===== src/rtl/dmg_irq_pkg.sv =====
// Shared constants, state encoding and vector helper for the DMG interrupt controller.
package dmg_irq_pkg;

    localparam int IRQ_NUM    = 5;

    // Request source indices, lowest index has highest priority
    localparam int IRQ_VBLANK = 0;
    localparam int IRQ_STAT   = 1;
    localparam int IRQ_TIMER  = 2;
    localparam int IRQ_SERIAL = 3;
    localparam int IRQ_JOYPAD = 4;

    // Dispatch vector low bytes
    localparam logic [7:0] VEC_VBLANK = 8'h40;
    localparam logic [7:0] VEC_STAT   = 8'h48;
    localparam logic [7:0] VEC_TIMER  = 8'h50;
    localparam logic [7:0] VEC_SERIAL = 8'h58;
    localparam logic [7:0] VEC_JOYPAD = 8'h60;
    localparam logic [7:0] VEC_CANCEL = 8'h00;

    // Register bus selects
    localparam logic REG_IF = 1'b0;
    localparam logic REG_IE = 1'b1;

    typedef enum logic [1:0] {
        IDLE   = 2'd0,
        ACKED  = 2'd1,
        VECOUT = 2'd2
    } irq_state_t;

    // Vector for a source index: base plus eight bytes per source
    function automatic logic [7:0] irq_vector(input logic [2:0] idx);
        return VEC_VBLANK + {2'b00, idx, 3'b000};
    endfunction

endpackage


===== src/rtl/dmg_irq_prio.sv =====
// Fixed-priority encoder: reports whether any source is pending and the lowest pending index.
module dmg_irq_prio
    import dmg_irq_pkg::*;
(
    input  logic [IRQ_NUM-1:0] pend,
    output logic               any,
    output logic [2:0]         index
);

    // Scan from the highest index down so the lowest set bit is the last one written
    always_comb begin
        any   = |pend;
        index = 3'd0;
        for (int i = IRQ_NUM - 1; i >= 0; i--) begin
            if (pend[i]) begin
                index = 3'(i);
            end
        end
    end

endmodule


===== src/rtl/dmg_irq_ctrl.sv =====
// DMG interrupt controller: IF/IE registers, IME with delayed EI, and a two-phase dispatch handshake.
module dmg_irq_ctrl
    import dmg_irq_pkg::*;
(
    input  logic       CLK,
    input  logic       nRESET,
    input  logic [4:0] IRQ_REQ,
    input  logic       REG_SEL,
    input  logic       REG_WR,
    input  logic [7:0] REG_WDATA,
    output logic [7:0] REG_RDATA,
    input  logic       EI,
    input  logic       DI,
    input  logic       RETI,
    input  logic       INSTR_DONE,
    input  logic       INT_ACK,
    input  logic       VEC_REQ,
    output logic       INT_PEND,
    output logic       WAKE,
    output logic       STOP_WAKE,
    output logic [7:0] VECTOR,
    output logic       VEC_VALID
);

    logic [IRQ_NUM-1:0] if_reg, if_next;
    logic [7:0]         ie_reg;
    logic               ime_reg, ime_next;
    logic               ei_armed_reg, ei_armed_next;
    irq_state_t         state_reg, state_next;
    logic [7:0]         vector_reg;

    logic [IRQ_NUM-1:0] pending;
    logic               pend_any;
    logic [2:0]         pend_idx;
    logic               ack_accept;
    logic               vec_take;
    logic [IRQ_NUM-1:0] dispatch_clr;
    logic               if_wr;
    logic               ie_wr;

    assign pending = if_reg & ie_reg[IRQ_NUM-1:0];

    dmg_irq_prio u_prio (
        .pend  (pending),
        .any   (pend_any),
        .index (pend_idx)
    );

    assign if_wr      = REG_WR & (REG_SEL == REG_IF);
    assign ie_wr      = REG_WR & (REG_SEL == REG_IE);
    assign ack_accept = INT_ACK & INT_PEND;
    assign vec_take   = (state_reg == ACKED) & VEC_REQ;

    // One-hot clear of the selected source, only when something is actually pending
    assign dispatch_clr = (vec_take && pend_any) ? IRQ_NUM'(5'b00001 << pend_idx) : '0;

    // Per-bit IF update: write, then dispatch clear, then a new request always wins
    generate
        for (genvar gi = 0; gi < IRQ_NUM; gi++) begin : g_if_bit
            assign if_next[gi] = ((if_wr ? REG_WDATA[gi] : if_reg[gi]) & ~dispatch_clr[gi])
                               | IRQ_REQ[gi];
        end
    endgenerate

    // Master enable: ack > DI > RETI > EI > promotion of an EI armed in an earlier cycle
    always_comb begin
        ime_next      = ime_reg;
        ei_armed_next = ei_armed_reg;
        if (ack_accept) begin
            ime_next      = 1'b0;
            ei_armed_next = 1'b0;
        end else if (DI) begin
            ime_next      = 1'b0;
            ei_armed_next = 1'b0;
        end else if (RETI) begin
            ime_next      = 1'b1;
            ei_armed_next = 1'b0;
        end else if (EI) begin
            ei_armed_next = 1'b1;
        end else if (ei_armed_reg && INSTR_DONE) begin
            ime_next      = 1'b1;
            ei_armed_next = 1'b0;
        end
    end

    // Dispatch FSM next state
    always_comb begin
        state_next = state_reg;
        case (state_reg)
            IDLE:    if (ack_accept) state_next = ACKED;
            ACKED:   if (VEC_REQ)    state_next = VECOUT;
            VECOUT:                  state_next = IDLE;
            default:                 state_next = IDLE;
        endcase
    end

    // Dispatch FSM outputs and status lines
    always_comb begin
        INT_PEND  = ime_reg & (|pending) & (state_reg == IDLE);
        VEC_VALID = (state_reg == VECOUT);
    end

    // All controller state, cleared by the active-low synchronous reset
    always_ff @(posedge CLK) begin
        if (!nRESET) begin
            if_reg       <= '0;
            ie_reg       <= 8'h00;
            ime_reg      <= 1'b0;
            ei_armed_reg <= 1'b0;
            state_reg    <= IDLE;
            vector_reg   <= VEC_CANCEL;
        end else begin
            if_reg       <= if_next;
            ime_reg      <= ime_next;
            ei_armed_reg <= ei_armed_next;
            state_reg    <= state_next;
            if (ie_wr) begin
                ie_reg <= REG_WDATA;
            end
            if (vec_take) begin
                vector_reg <= pend_any ? irq_vector(pend_idx) : VEC_CANCEL;
            end
        end
    end

    assign WAKE      = |pending;
    assign STOP_WAKE = IRQ_REQ[IRQ_JOYPAD];
    assign VECTOR    = vector_reg;
    assign REG_RDATA = (REG_SEL == REG_IE) ? ie_reg : {3'b111, if_reg};

endmodule

===== config.mk =====
export PLATFORM = asap7
export DESIGN_NAME = dmg_irq_ctrl
export DESIGN_NICKNAME = d
export VERILOG_FILES = /design/src/rtl/dmg_irq_pkg.sv /design/src/rtl/dmg_irq_prio.sv /design/src/rtl/dmg_irq_ctrl.sv
export SDC_FILE = /design/constraint.sdc
export NUM_CORES = 1
export LEC_CHECK = 0
export ABC_AREA = 1
export ABC_CLOCK_PERIOD_IN_PS = 180
export BUFFER_PORTS_ARGS = -buffer_cell BUFx2_ASAP7_75t_R
export CORE_MARGIN = 2
export CORE_UTILIZATION = 48
export CORNER = BC
export CTS_CLUSTER_DIAMETER = 30
export DETAILED_ROUTE_END_ITERATION = 6
export GPL_TIMING_DRIVEN = 0
export MAX_ROUTING_LAYER = M5
export PLACE_DENSITY = 0.74
export SKIP_CTS_REPAIR_TIMING = 1
export SYNTH_ARGS = -nofsm -noshare
export SYNTH_HDL_FRONTEND = slang
export SYNTH_SLANG_ARGS = --single-unit

===== constraint.sdc =====
# times in ps, capacitances in fF
create_clock -name CLK -period 180 [get_ports CLK]
set_clock_uncertainty 5 [all_clocks]
set_input_delay 18 -clock CLK [delete_from_list [all_inputs] [get_ports CLK]]
set_output_delay 18 -clock CLK [all_outputs]
set_load 0.5 [all_outputs]

==> impl_results.md, run 1 <==
- CP Cell Sequence: NOR2x2 -> NOR2x2 -> NAND3x2 -> NAND2x2 -> INVx2 -> BUFx3
- CTS Buf Count: 3
- Post-synthesis register bit count: 21
- Die W: 10.1 um
- Total chip power: 394 uW
- Area leader, netlist: DFFHQNx1
- CTS Sinks: 21
- Largest net degree at the start of global routing: 12
- Top delay family on crit path: simple AND/OR/NAND/NOR gates
- Leak: 0.0162 uW
- Max-cap violation count: 0
- Top cells by area, synth: DFFHQNx1, NAND2x1, NOR2x1
- Crit-path max cell delay: 52 ps
- Final hold vios: 0
- Nets: 255
- CP endpoint kind: output port
- Critical path's most frequent cell: NOR2x2
- Hold Path Depth: 4
- Commonest non-fill, non-tap cells in the layout: BUFx2, NAND2x1, BUFx3
- Clk buf depth: 2
- Die area: 103 um^2
- Area growth from synthesis to layout: 41.7%
- Most common cell after layout, fill and taps aside: BUFx2
- 1st-iter DRT viols: 44
- Outcome: finished, final reports clean
- Slowest CP cell: DFFHQNx1
- Placer Congestion: 0.579
- Dpl hpwl: 310 um
- Reg2Reg Setup Slack: 17 ps
- Min cycle time layout: approximately 180 ps
- Final Slew Violations: 0
- First-pass GRT wire length: between 600 and 700 um
- M2 usage: 9.34%
- Final wirelength: a little under 400 um
- M3 usage: around 8.4%
- DIE HEIGHT: 10.1 um
- Mapped Area: ~18 um^2
- Post-Syn Instances: 149
- Maximum vdd drop: ~4.5 mV
- Final instance area: 25.6 um^2
- Slew margin rel.: 88.1%
- CP arrival: 157 ps
- Row count: 22
- CTS H-Tree Depth: 1
- Buf+Inv Stages, Crit Path: 2
- Max Clk Rate: 5560 MHz
- Antenna Nets Post-Route: 0
- Netlist cell types: 22
- Port buffer count: 38
- Least-Margin Pin Slew: 38.0 ps
- Placed cell areas: between 20 and 25 um^2
- DRT Pass-1 Iters: 2
- Setup CP Type: register to output port
- Max FFs per register: 8
- Tot GR Track Use: 5.94%
- Io pins: 43
- WP data required: ~160 ps
- Mean Syn Cell Area: 0.121 um^2
- Crit start category: register
- Vias in the first global route: 1342
- Crit path max fanout: 3
- Post-synthesis sequential area ratio: 34.0%
- Power density over the cells: between 15000 and 20000 nW/um^2
- Routed vias/inst: ~5.4
- RSZ-0062 raised after global routing: yes
- Grt ovf: 0
- ANT cells: 0
- CTS tree: built
- Share of cells above drive strength 1: 53.7%
- Clk pin slew, worst setup/hold paths: 27 ps
- Min-delay src: IRQ_REQ[4]
- Core footprint: between 30 and 40 um^2
- Routed WL per cell: 1.43 um
- Warnings from Yosys: 1
- Post-route DRC: 0
- Top Usage Layer GRT: M2
- Final setup vio count: 0
- FF-to-FF Start: ie_reg[1]
- M4 Resource Use GR: between 2 and 3%
- Fin crit share: between 90 and 100%
- Starting Density: 50.2%
- Worst-Skew Late Latency: 34 ps
- CTS root buf: BUFx2
- Worst reg2reg path depth: 8
- HP Class: primary input to register
- CP Depth: 6
- WHS Endpoint: if_reg[4]
- Vias: 1477
- R2r endpoint: if_reg[4]
- Yosys top cell area share: 34.0%
[cell families after synthesis]
family / synth area share [%]
compound gates: 23.6
buf+inv: 10.0
flops: 34.0
other cells: 0.243
simple gates: 32.2
[Yosys cell counts (all sizes together)]
master	instances
NAND3	3
TIELO	1
NAND2	24
OA21	4
OA211	9
BUF	8
OAI21	4
AO21	13
AND3	3
AND2	5
DFFHQN	21
INV	24
AOI22	1
AOI21	9
NOR2	20
[power by group]
group	switching (uW)	leakage, uW	internal [uW]
clock	54.0	0.000174	29.8
combinational	53.2	0.0125	64.1
sequential	8.40	0.00351	185
total	116	0.0162	279
[layout make-up]
type                            count  area (um^2)
Clock buffer                        4        0.292
Fill cell                         202         10.4
Buffer                              8        0.700
Tie cell                            4        0.175
Sequential cell                    21         6.17
Tap cell                           44         1.28
Multi-Input combinational cell     95         10.1
Timing Repair Buffer               75         5.76
Inverter                           24         1.12
[how the worst max path moves through the flow]
stage	startpoint	endpoint
6_report	ie_reg[1]	INT_PEND
5_1_grt	ie_reg[1]	INT_PEND
4_1_cts	ie_reg[0]	INT_PEND
3_5_place_dp	ie_reg[0]	if_reg[4]
3_3_place_gp	if_reg[1]	if_reg[4]
2_1_floorplan	if_reg[1]	if_reg[4]
[metrics by stage]
stage / std cells / util [%] / setup slack (ps) / TNS [ps] / hold slack [ps]
2_1_floorplan: 152 / - / 26.7 / 0 / 14.7
3_3_place_gp: 234 / 61.9 / 20.9 / 0 / 27.4
3_5_place_dp: 234 / 61.9 / 20.0 / 0 / 28.0
4_1_cts: 238 / 62.7 / -16.6 / -22.1 / -11.9
5_1_grt: 275 / 71.1 / -7.75 / -7.75 / 0.677
6_report: 275 / 71.1 / 0.263 / 0 / 1.66
[per-layer routing]
layer | vias up | wire length [um]
M1 | 628 | -
M2 | 767 | 145
M3 | 61 | 171
M4 | 21 | 46
M5 | 0 | 28
M6 | 0 | 0
M7 | - | 0
[worst register-to-register path: stages, from the launching register on]
cell	delay [ps]
DFFHQNx1	50
NOR2x2	16
NOR2x2	15
BUFx3	18
NAND2x2	10
NOR2x1	9
NAND2x1	13
NAND2x1	9
AOI21x1	9
No activity file was read; power rests on OpenSTA's default activity.
==> run 2, diff against run 1 <==
Settings changed: RECOVER_POWER set to 50, SETUP_SLACK_MARGIN set to 10.0.
==> run 2 against run 1 <==
Compared with the run above: power fell by 0.23%; fmax about the same; sequential share of layout area up 0.28 points; sequential power hardly changed; setup slack got worse by 0.090 ps; clock power increased by 0.7%; global-route usage stayed put; register-to-register slack hardly changed; cell area down 1.1%; critical path depth unchanged; hold slack got worse by 0.42 ps; critical path type unchanged; highest routed layer unchanged.
==> impl_results.md, run 2 (same netlist as run 1, synthesis figures left out) <==
- Outcome: finished, final reports clean (unchanged)
- Final setup vio count: 0 (unchanged)
- Worst-Skew Late Latency: 35 ps (was 34 ps)
- Area growth from synthesis to layout: 40.1% (was 41.7%)
- Hold Path Depth: 4 (unchanged)
- DIE HEIGHT: 10.1 um (unchanged)
- WHS Endpoint: if_reg[2] (was if_reg[4])
- Dpl hpwl: 310 um (unchanged)
- Setup TNS: 0 ps (unchanged)
- Max Clk Rate: 5560 MHz (about the same)
- CP arrival: 157 ps (about the same)
- Crit start category: register (unchanged)
- Commonest non-fill, non-tap cells in the layout: BUFx2, NAND2x1, BUFx3 (unchanged)
- Core Util, Final: 70.3% (was 71.1%)
- Largest net degree at the start of global routing: 12 (unchanged)
- Min-delay src: IRQ_REQ[2] (was IRQ_REQ[4])
- Final instance area: 25.3 um^2 (was 25.6 um^2)
- Placed cell areas: 22.2 um^2 (unchanged)
- Final wirelength: 395 um (was 392 um)
- Reg2Reg Setup Slack: 17 ps (about the same)
- Port buffer count: 38 (unchanged)
- Fin crit share: 99.9% (about the same)
- Least-Margin Pin Slew: 56.4 ps (was 38.0 ps)
- 1st-iter DRT viols: 47 (was 44)
- Max-cap violation count: 0 (unchanged)
- Max FFs per register: 8 (unchanged)
- Clock network fraction of total power: 21.5% (was 21.3%)
- RSZ-0062 raised after global routing: yes (unchanged)
- Top delay family on crit path: simple AND/OR/NAND/NOR gates (unchanged)
- Placer Congestion: 0.579 (unchanged)
- Placed insts: 234 (unchanged)
- Final WS setup: 0.173 ps (was 0.263 ps)
- Slew margin rel.: 82.4% (was 88.1%)
- Vias in the first global route: 1342 (unchanged)
- CTS root buf: BUFx2 (unchanged)
- Io pins: 43 (unchanged)
- Final Slew Violations: 0 (unchanged)
- First-pass GRT wire length: 604 um (unchanged)
- Nets: 255 (unchanged)
- Vias: 1477 (unchanged)
- WP data required: 157 ps (about the same)
- CTS Buf Count: 3 (unchanged)
- Slowest CP cell: DFFHQNx1 (unchanged)
- Tot GR Track Use: 5.94% (unchanged)
- Crit path max fanout: 3 (unchanged)
- Routed vias/inst: 5.37 (unchanged)
- Routed WL per cell: 1.44 um (was 1.43 um)
- Antenna Nets Post-Route: 0 (unchanged)
- CP endpoint kind: output port (unchanged)
- Power density over the cells: 15600 nW/um^2 (was 15400 nW/um^2)
- CTS Sinks: 21 (unchanged)
- CP Cell Sequence: NOR2x2 -> NOR2x2 -> NAND3x2 -> NAND2x2 -> INVx2 -> BUFx3 (unchanged)
- Setup CP Type: register to output port (unchanged)
- Die W: 10.1 um (unchanged)
- Crit-path max cell delay: 52 ps (about the same)
- Critical path's most frequent cell: NOR2x2 (unchanged)
- FILL cells: 207 (was 202)
- Clk buf depth: 2 (unchanged)
- Post-route DRC: 0 (unchanged)
- Maximum vdd drop: 4.53 mV (was 4.54 mV)
- Most common cell after layout, fill and taps aside: BUFx2 (unchanged)
- Part of the power in combinational logic: 29.4% (was 29.8%)
- Share of cells above drive strength 1: 52.8% (was 53.7%)
- CTS H-Tree Depth: 1 (unchanged)
- Reg power frac: 49.1% (was 49.0%)
- FF-to-FF Start: ie_reg[1] (unchanged)
- CTS tree: built (unchanged)
- Worst reg2reg path depth: 8 (unchanged)
- Core footprint: 35.9 um^2 (unchanged)
- Sw Ratio: 29.4% (was 29.3%)
- DRT Pass-1 Iters: 2 (unchanged)
- Final hold vios: 0 (unchanged)
- Leak: 0.0158 uW (was 0.0162 uW)
- Row count: 22 (unchanged)
- Starting Density: 50.2% (unchanged)
- Die area: 103 um^2 (unchanged)
- Pint: 278 uW (was 279 uW)
- Min cycle time layout: 180 ps (about the same)
- Grt ovf: 0 (unchanged)
- Clk pin slew, worst setup/hold paths: 28 ps (was 27 ps)
- ANT cells: 0 (unchanged)
- Pre-CTS setup slack: 20.0 ps (unchanged)
- HP Class: primary input to register (unchanged)
- Final Non-Filler Cells: 275 (unchanged)
- Buf+Inv Stages, Crit Path: 2 (unchanged)
- Switching power: 116 uW (about the same)
- R2r endpoint: if_reg[4] (unchanged)
[run 2: cell count changes in the layout (fill, tap and decap cells not counted)]
| cell | delta |
|---|---|
| AND3x4 | -1 |
| NAND2x2 | -1 |
| BUFx6f | -1 |
| BUFx4f | -1 |
| NAND2x1 | +1 |
| BUFx2 | +2 |
| AND3x1 | +1 |
[run 2: worst max-delay path by stage]
stage | start | endpoint | slack (ps) | cells after the start
2_1_floorplan | if_reg[1] | if_reg[4] | 27 | 7
3_3_place_gp | if_reg[1] | if_reg[4] | 21 | 7
3_5_place_dp | ie_reg[0] | if_reg[4] | 20 | 7
4_1_cts | ie_reg[0] | INT_PEND | -17 | 6
5_1_grt | ie_reg[1] | INT_PEND | -8 | 6
6_report | ie_reg[1] | INT_PEND | 0.2 | 6
[run 2: layout make-up]
class	instances	area [um^2]	area share, %
Multi-Input combinational cell	95	9.89	39.1
Sequential cell	21	6.17	24.4
Timing Repair Buffer	75	5.76	22.8
Tap cell	44	1.28	5.08
Inverter	24	1.12	4.44
Buffer	8	0.583	2.31
Clock buffer	4	0.292	1.15
Tie cell	4	0.175	0.692
[run 2: layer usage]
layer | vias to the layer above | part of all wire [%] | GRT usage, % | wire (um)
M1 | 628 | - | - | -
M7 | - | 0 | - | 0
M3 | 59 | 44 | 8.44 | 173
M2 | 769 | 38 | 9.34 | 150
M5 | 0 | 7.1 | 1.87 | 28
M4 | 21 | 11 | 2.74 | 44
M6 | 0 | 0 | - | 0
[run 2: through the flow]
step / power, uW / hold WS, ps
after CTS: 371 / -11.9
after floorplan: 264 / 14.7
after global placement: 291 / 27.4
after global routing: 405 / 0.677
after detailed placement: 293 / 28.0
final: 393 / 1.25
[run 2: power groups by stage]
stage	clock network, uW	registers (uW)	logic [uW]
after global routing	90.1	194	121
after CTS	84.6	195	91.3
after global placement	0	202	89.8
after detailed placement	0	202	91.1
final	84.5	193	116
after floorplan	0	201	63.3
[run 2: worst min-delay path, delay by kind of cell]
family / cells / cell delay [ps]
AOI/OAI and AO/OA: 1 / 8
buffers and inverters: 3 / 29
==> run 3, diff against run 2 <==
Settings changed: ABC_CLOCK_PERIOD_IN_PS 180 to 231, GPL_TIMING_DRIVEN 0 to unset.
Clock period 180 ps to 231 ps, I/O delays scaled along.
==> run 3 against run 2 <==
Compared with the run above: sequential power is 21% lower; sequential share of layout area is 3.2 points higher; power is 27% lower; global-route usage is 0.090 points lower; routed wire length is 8.4% lower; non-clock buffer count is 37 lower; combinational power is 41% lower; die area stayed put; hold slack better by 0.36 ps; critical path type unchanged; critical endpoint unchanged; largest power group unchanged.
==> impl_results.md, run 3 (same netlist as run 1, synthesis figures left out) <==
- Row count: 22 (unchanged)
- First-pass GRT wire length: 580 um (was 604 um)
- CTS Buf Count: 3 (unchanged)
- Grt ovf: 0 (unchanged)
- WP data required: 203 ps (was 157 ps)
- Pre-CTS setup slack: 67.8 ps (was 20.0 ps)
- Maximum vdd drop: 3.44 mV (was 4.53 mV)
- Min cycle time layout: 200 ps
- Final Slew Violations: 0 (unchanged)
- Share of cells above drive strength 1: 41.8% (was 52.8%)
- Placer Congestion: 0.553 (was 0.579)
- Total chip power: 286 uW (was 393 uW)
- Die W: 10.1 um (unchanged)
- Least-Margin Pin Slew: 99.8 ps (was 56.4 ps)
- Die area: 103 um^2 (unchanged)
- CTS tree: built (unchanged)
- Largest net degree at the start of global routing: 17 (was 12)
- Nets: 218 (was 255)
- Max Clk Rate: 4990 MHz
- Area growth from synthesis to layout: 23.2% (was 40.1%)
- Max FFs per register: 8 (unchanged)
- Slew margin rel.: 68.8% (was 82.4%)
- Setup CP Type: register to output port (unchanged)
- CTS Sinks: 21 (unchanged)
- Hold_ws: 1.61 ps (was 1.25 ps)
- Core footprint: 35.9 um^2 (unchanged)
- DRT Pass-1 Iters: 2 (unchanged)
- Most common cell after layout, fill and taps aside: BUFx2 (unchanged)
- HP Class: primary input to register (unchanged)
- Routed WL per cell: 1.52 um (was 1.44 um)
- Vias: 1298 (was 1477)
- RSZ-0062 raised after global routing: no (was yes)
- Crit start category: register (unchanged)
- CP arrival: 172 ps (was 157 ps)
- Final wirelength: 362 um (was 395 um)
- Starting Density: 50.2% (unchanged)
- Dpl hpwl: 308 um (was 310 um)
- Final hold vios: 0 (unchanged)
- Worst reg2reg path depth: 7 (was 8)
- Commonest non-fill, non-tap cells in the layout: BUFx2, NAND2x1, DFFHQNx1 (was BUFx2, NAND2x1, BUFx3)
- ANT cells: 0 (unchanged)
- DIE HEIGHT: 10.1 um (unchanged)
- CTS root buf: BUFx2 (unchanged)
- Final setup vio count: 0 (unchanged)
- Port buffer count: 38 (unchanged)
- Outcome: finished, final reports clean (unchanged)
- Fin crit share: 86.7%
- Vias in the first global route: 1329 (was 1342)
- Max-cap violation count: 0 (unchanged)
- Post-route DRC: 0 (unchanged)
- Hold Path Depth: 3 (was 4)
- Antenna Nets Post-Route: 0 (unchanged)
- 1st-iter DRT viols: 14 (was 47)
- Final WS setup: 30.7 ps (was 0.173 ps)
- Setup TNS: 0 ps (unchanged)
- Crit path max fanout: 5 (was 3)
- Core Util, Final: 61.9% (was 70.3%)
- Worst-Skew Late Latency: 34 ps (was 35 ps)
- Clk buf depth: 2 (unchanged)
- Power density over the cells: 12900 nW/um^2 (was 15600 nW/um^2)
- CTS H-Tree Depth: 1 (unchanged)
- Routed vias/inst: 5.45 (was 5.37)
- CP endpoint kind: output port (unchanged)
- Leak: 0.0128 uW (was 0.0158 uW)
- Tot GR Track Use: 5.85% (was 5.94%)
- Clk pin slew, worst setup/hold paths: 25 ps (was 28 ps)
- Io pins: 43 (unchanged)
## run 3: changes by cell type in the layout (fill, tap and decap cells not counted)
cell,change
BUFx2,-17
BUFx3,-20
DFFHQNx1,+3
DFFHQNx2,-3
INVx1,+1
INVx2,-1
## run 3: per-stage QoR
stage	cells	instance area, um^2
after global routing	238	22.2
final	238	22.2
after detailed placement	226	21.5
after CTS	230	21.8
after global placement	226	21.5
after floorplan	152	18.2
## run 3: final timing paths
check | from | to | slack (ps)
max | ie_reg[0] | INT_PEND | 31
min reg2reg | VECTOR[6] | VECTOR[6] | 42
min | INT_ACK | state_reg[0] | 2
max reg2reg | ie_reg[0] | if_reg[4] | 68
## run 3: critical path, stage by stage (launching register included)
cell and delay (ps):
DFFHQNx1 51, NOR2x2 17, NOR2x2 21, NAND3x2 19, NAND2x2 9, INVx1 7, BUFx2 12
## run 3: routing by layer
layer,vias up,track usage (%),wire length [um]
M5,0,2.65,30
M6,0,-,0
M7,-,-,0
M1,554,-,-
M3,59,8.28,159
M2,663,8.60,130
M4,22,2.62,42
## run 3: final cells by class
cell class / count / area (um^2)
Inverter: 24 / 1.11
Multi-Input combinational cell: 95 / 9.89
Timing Repair Buffer: 46 / 3.35
Clock buffer: 4 / 0.292
Sequential cell: 21 / 6.12
Tap cell: 44 / 1.28
Tie cell: 4 / 0.175
Fill cell: 222 / 13.7
## run 3: where the power goes
part / switching [uW] / internal [uW]
clock: 41.3 / 23.2
combinational: 34.3 / 34.6
sequential: 8.80 / 143
total: 84.4 / 201
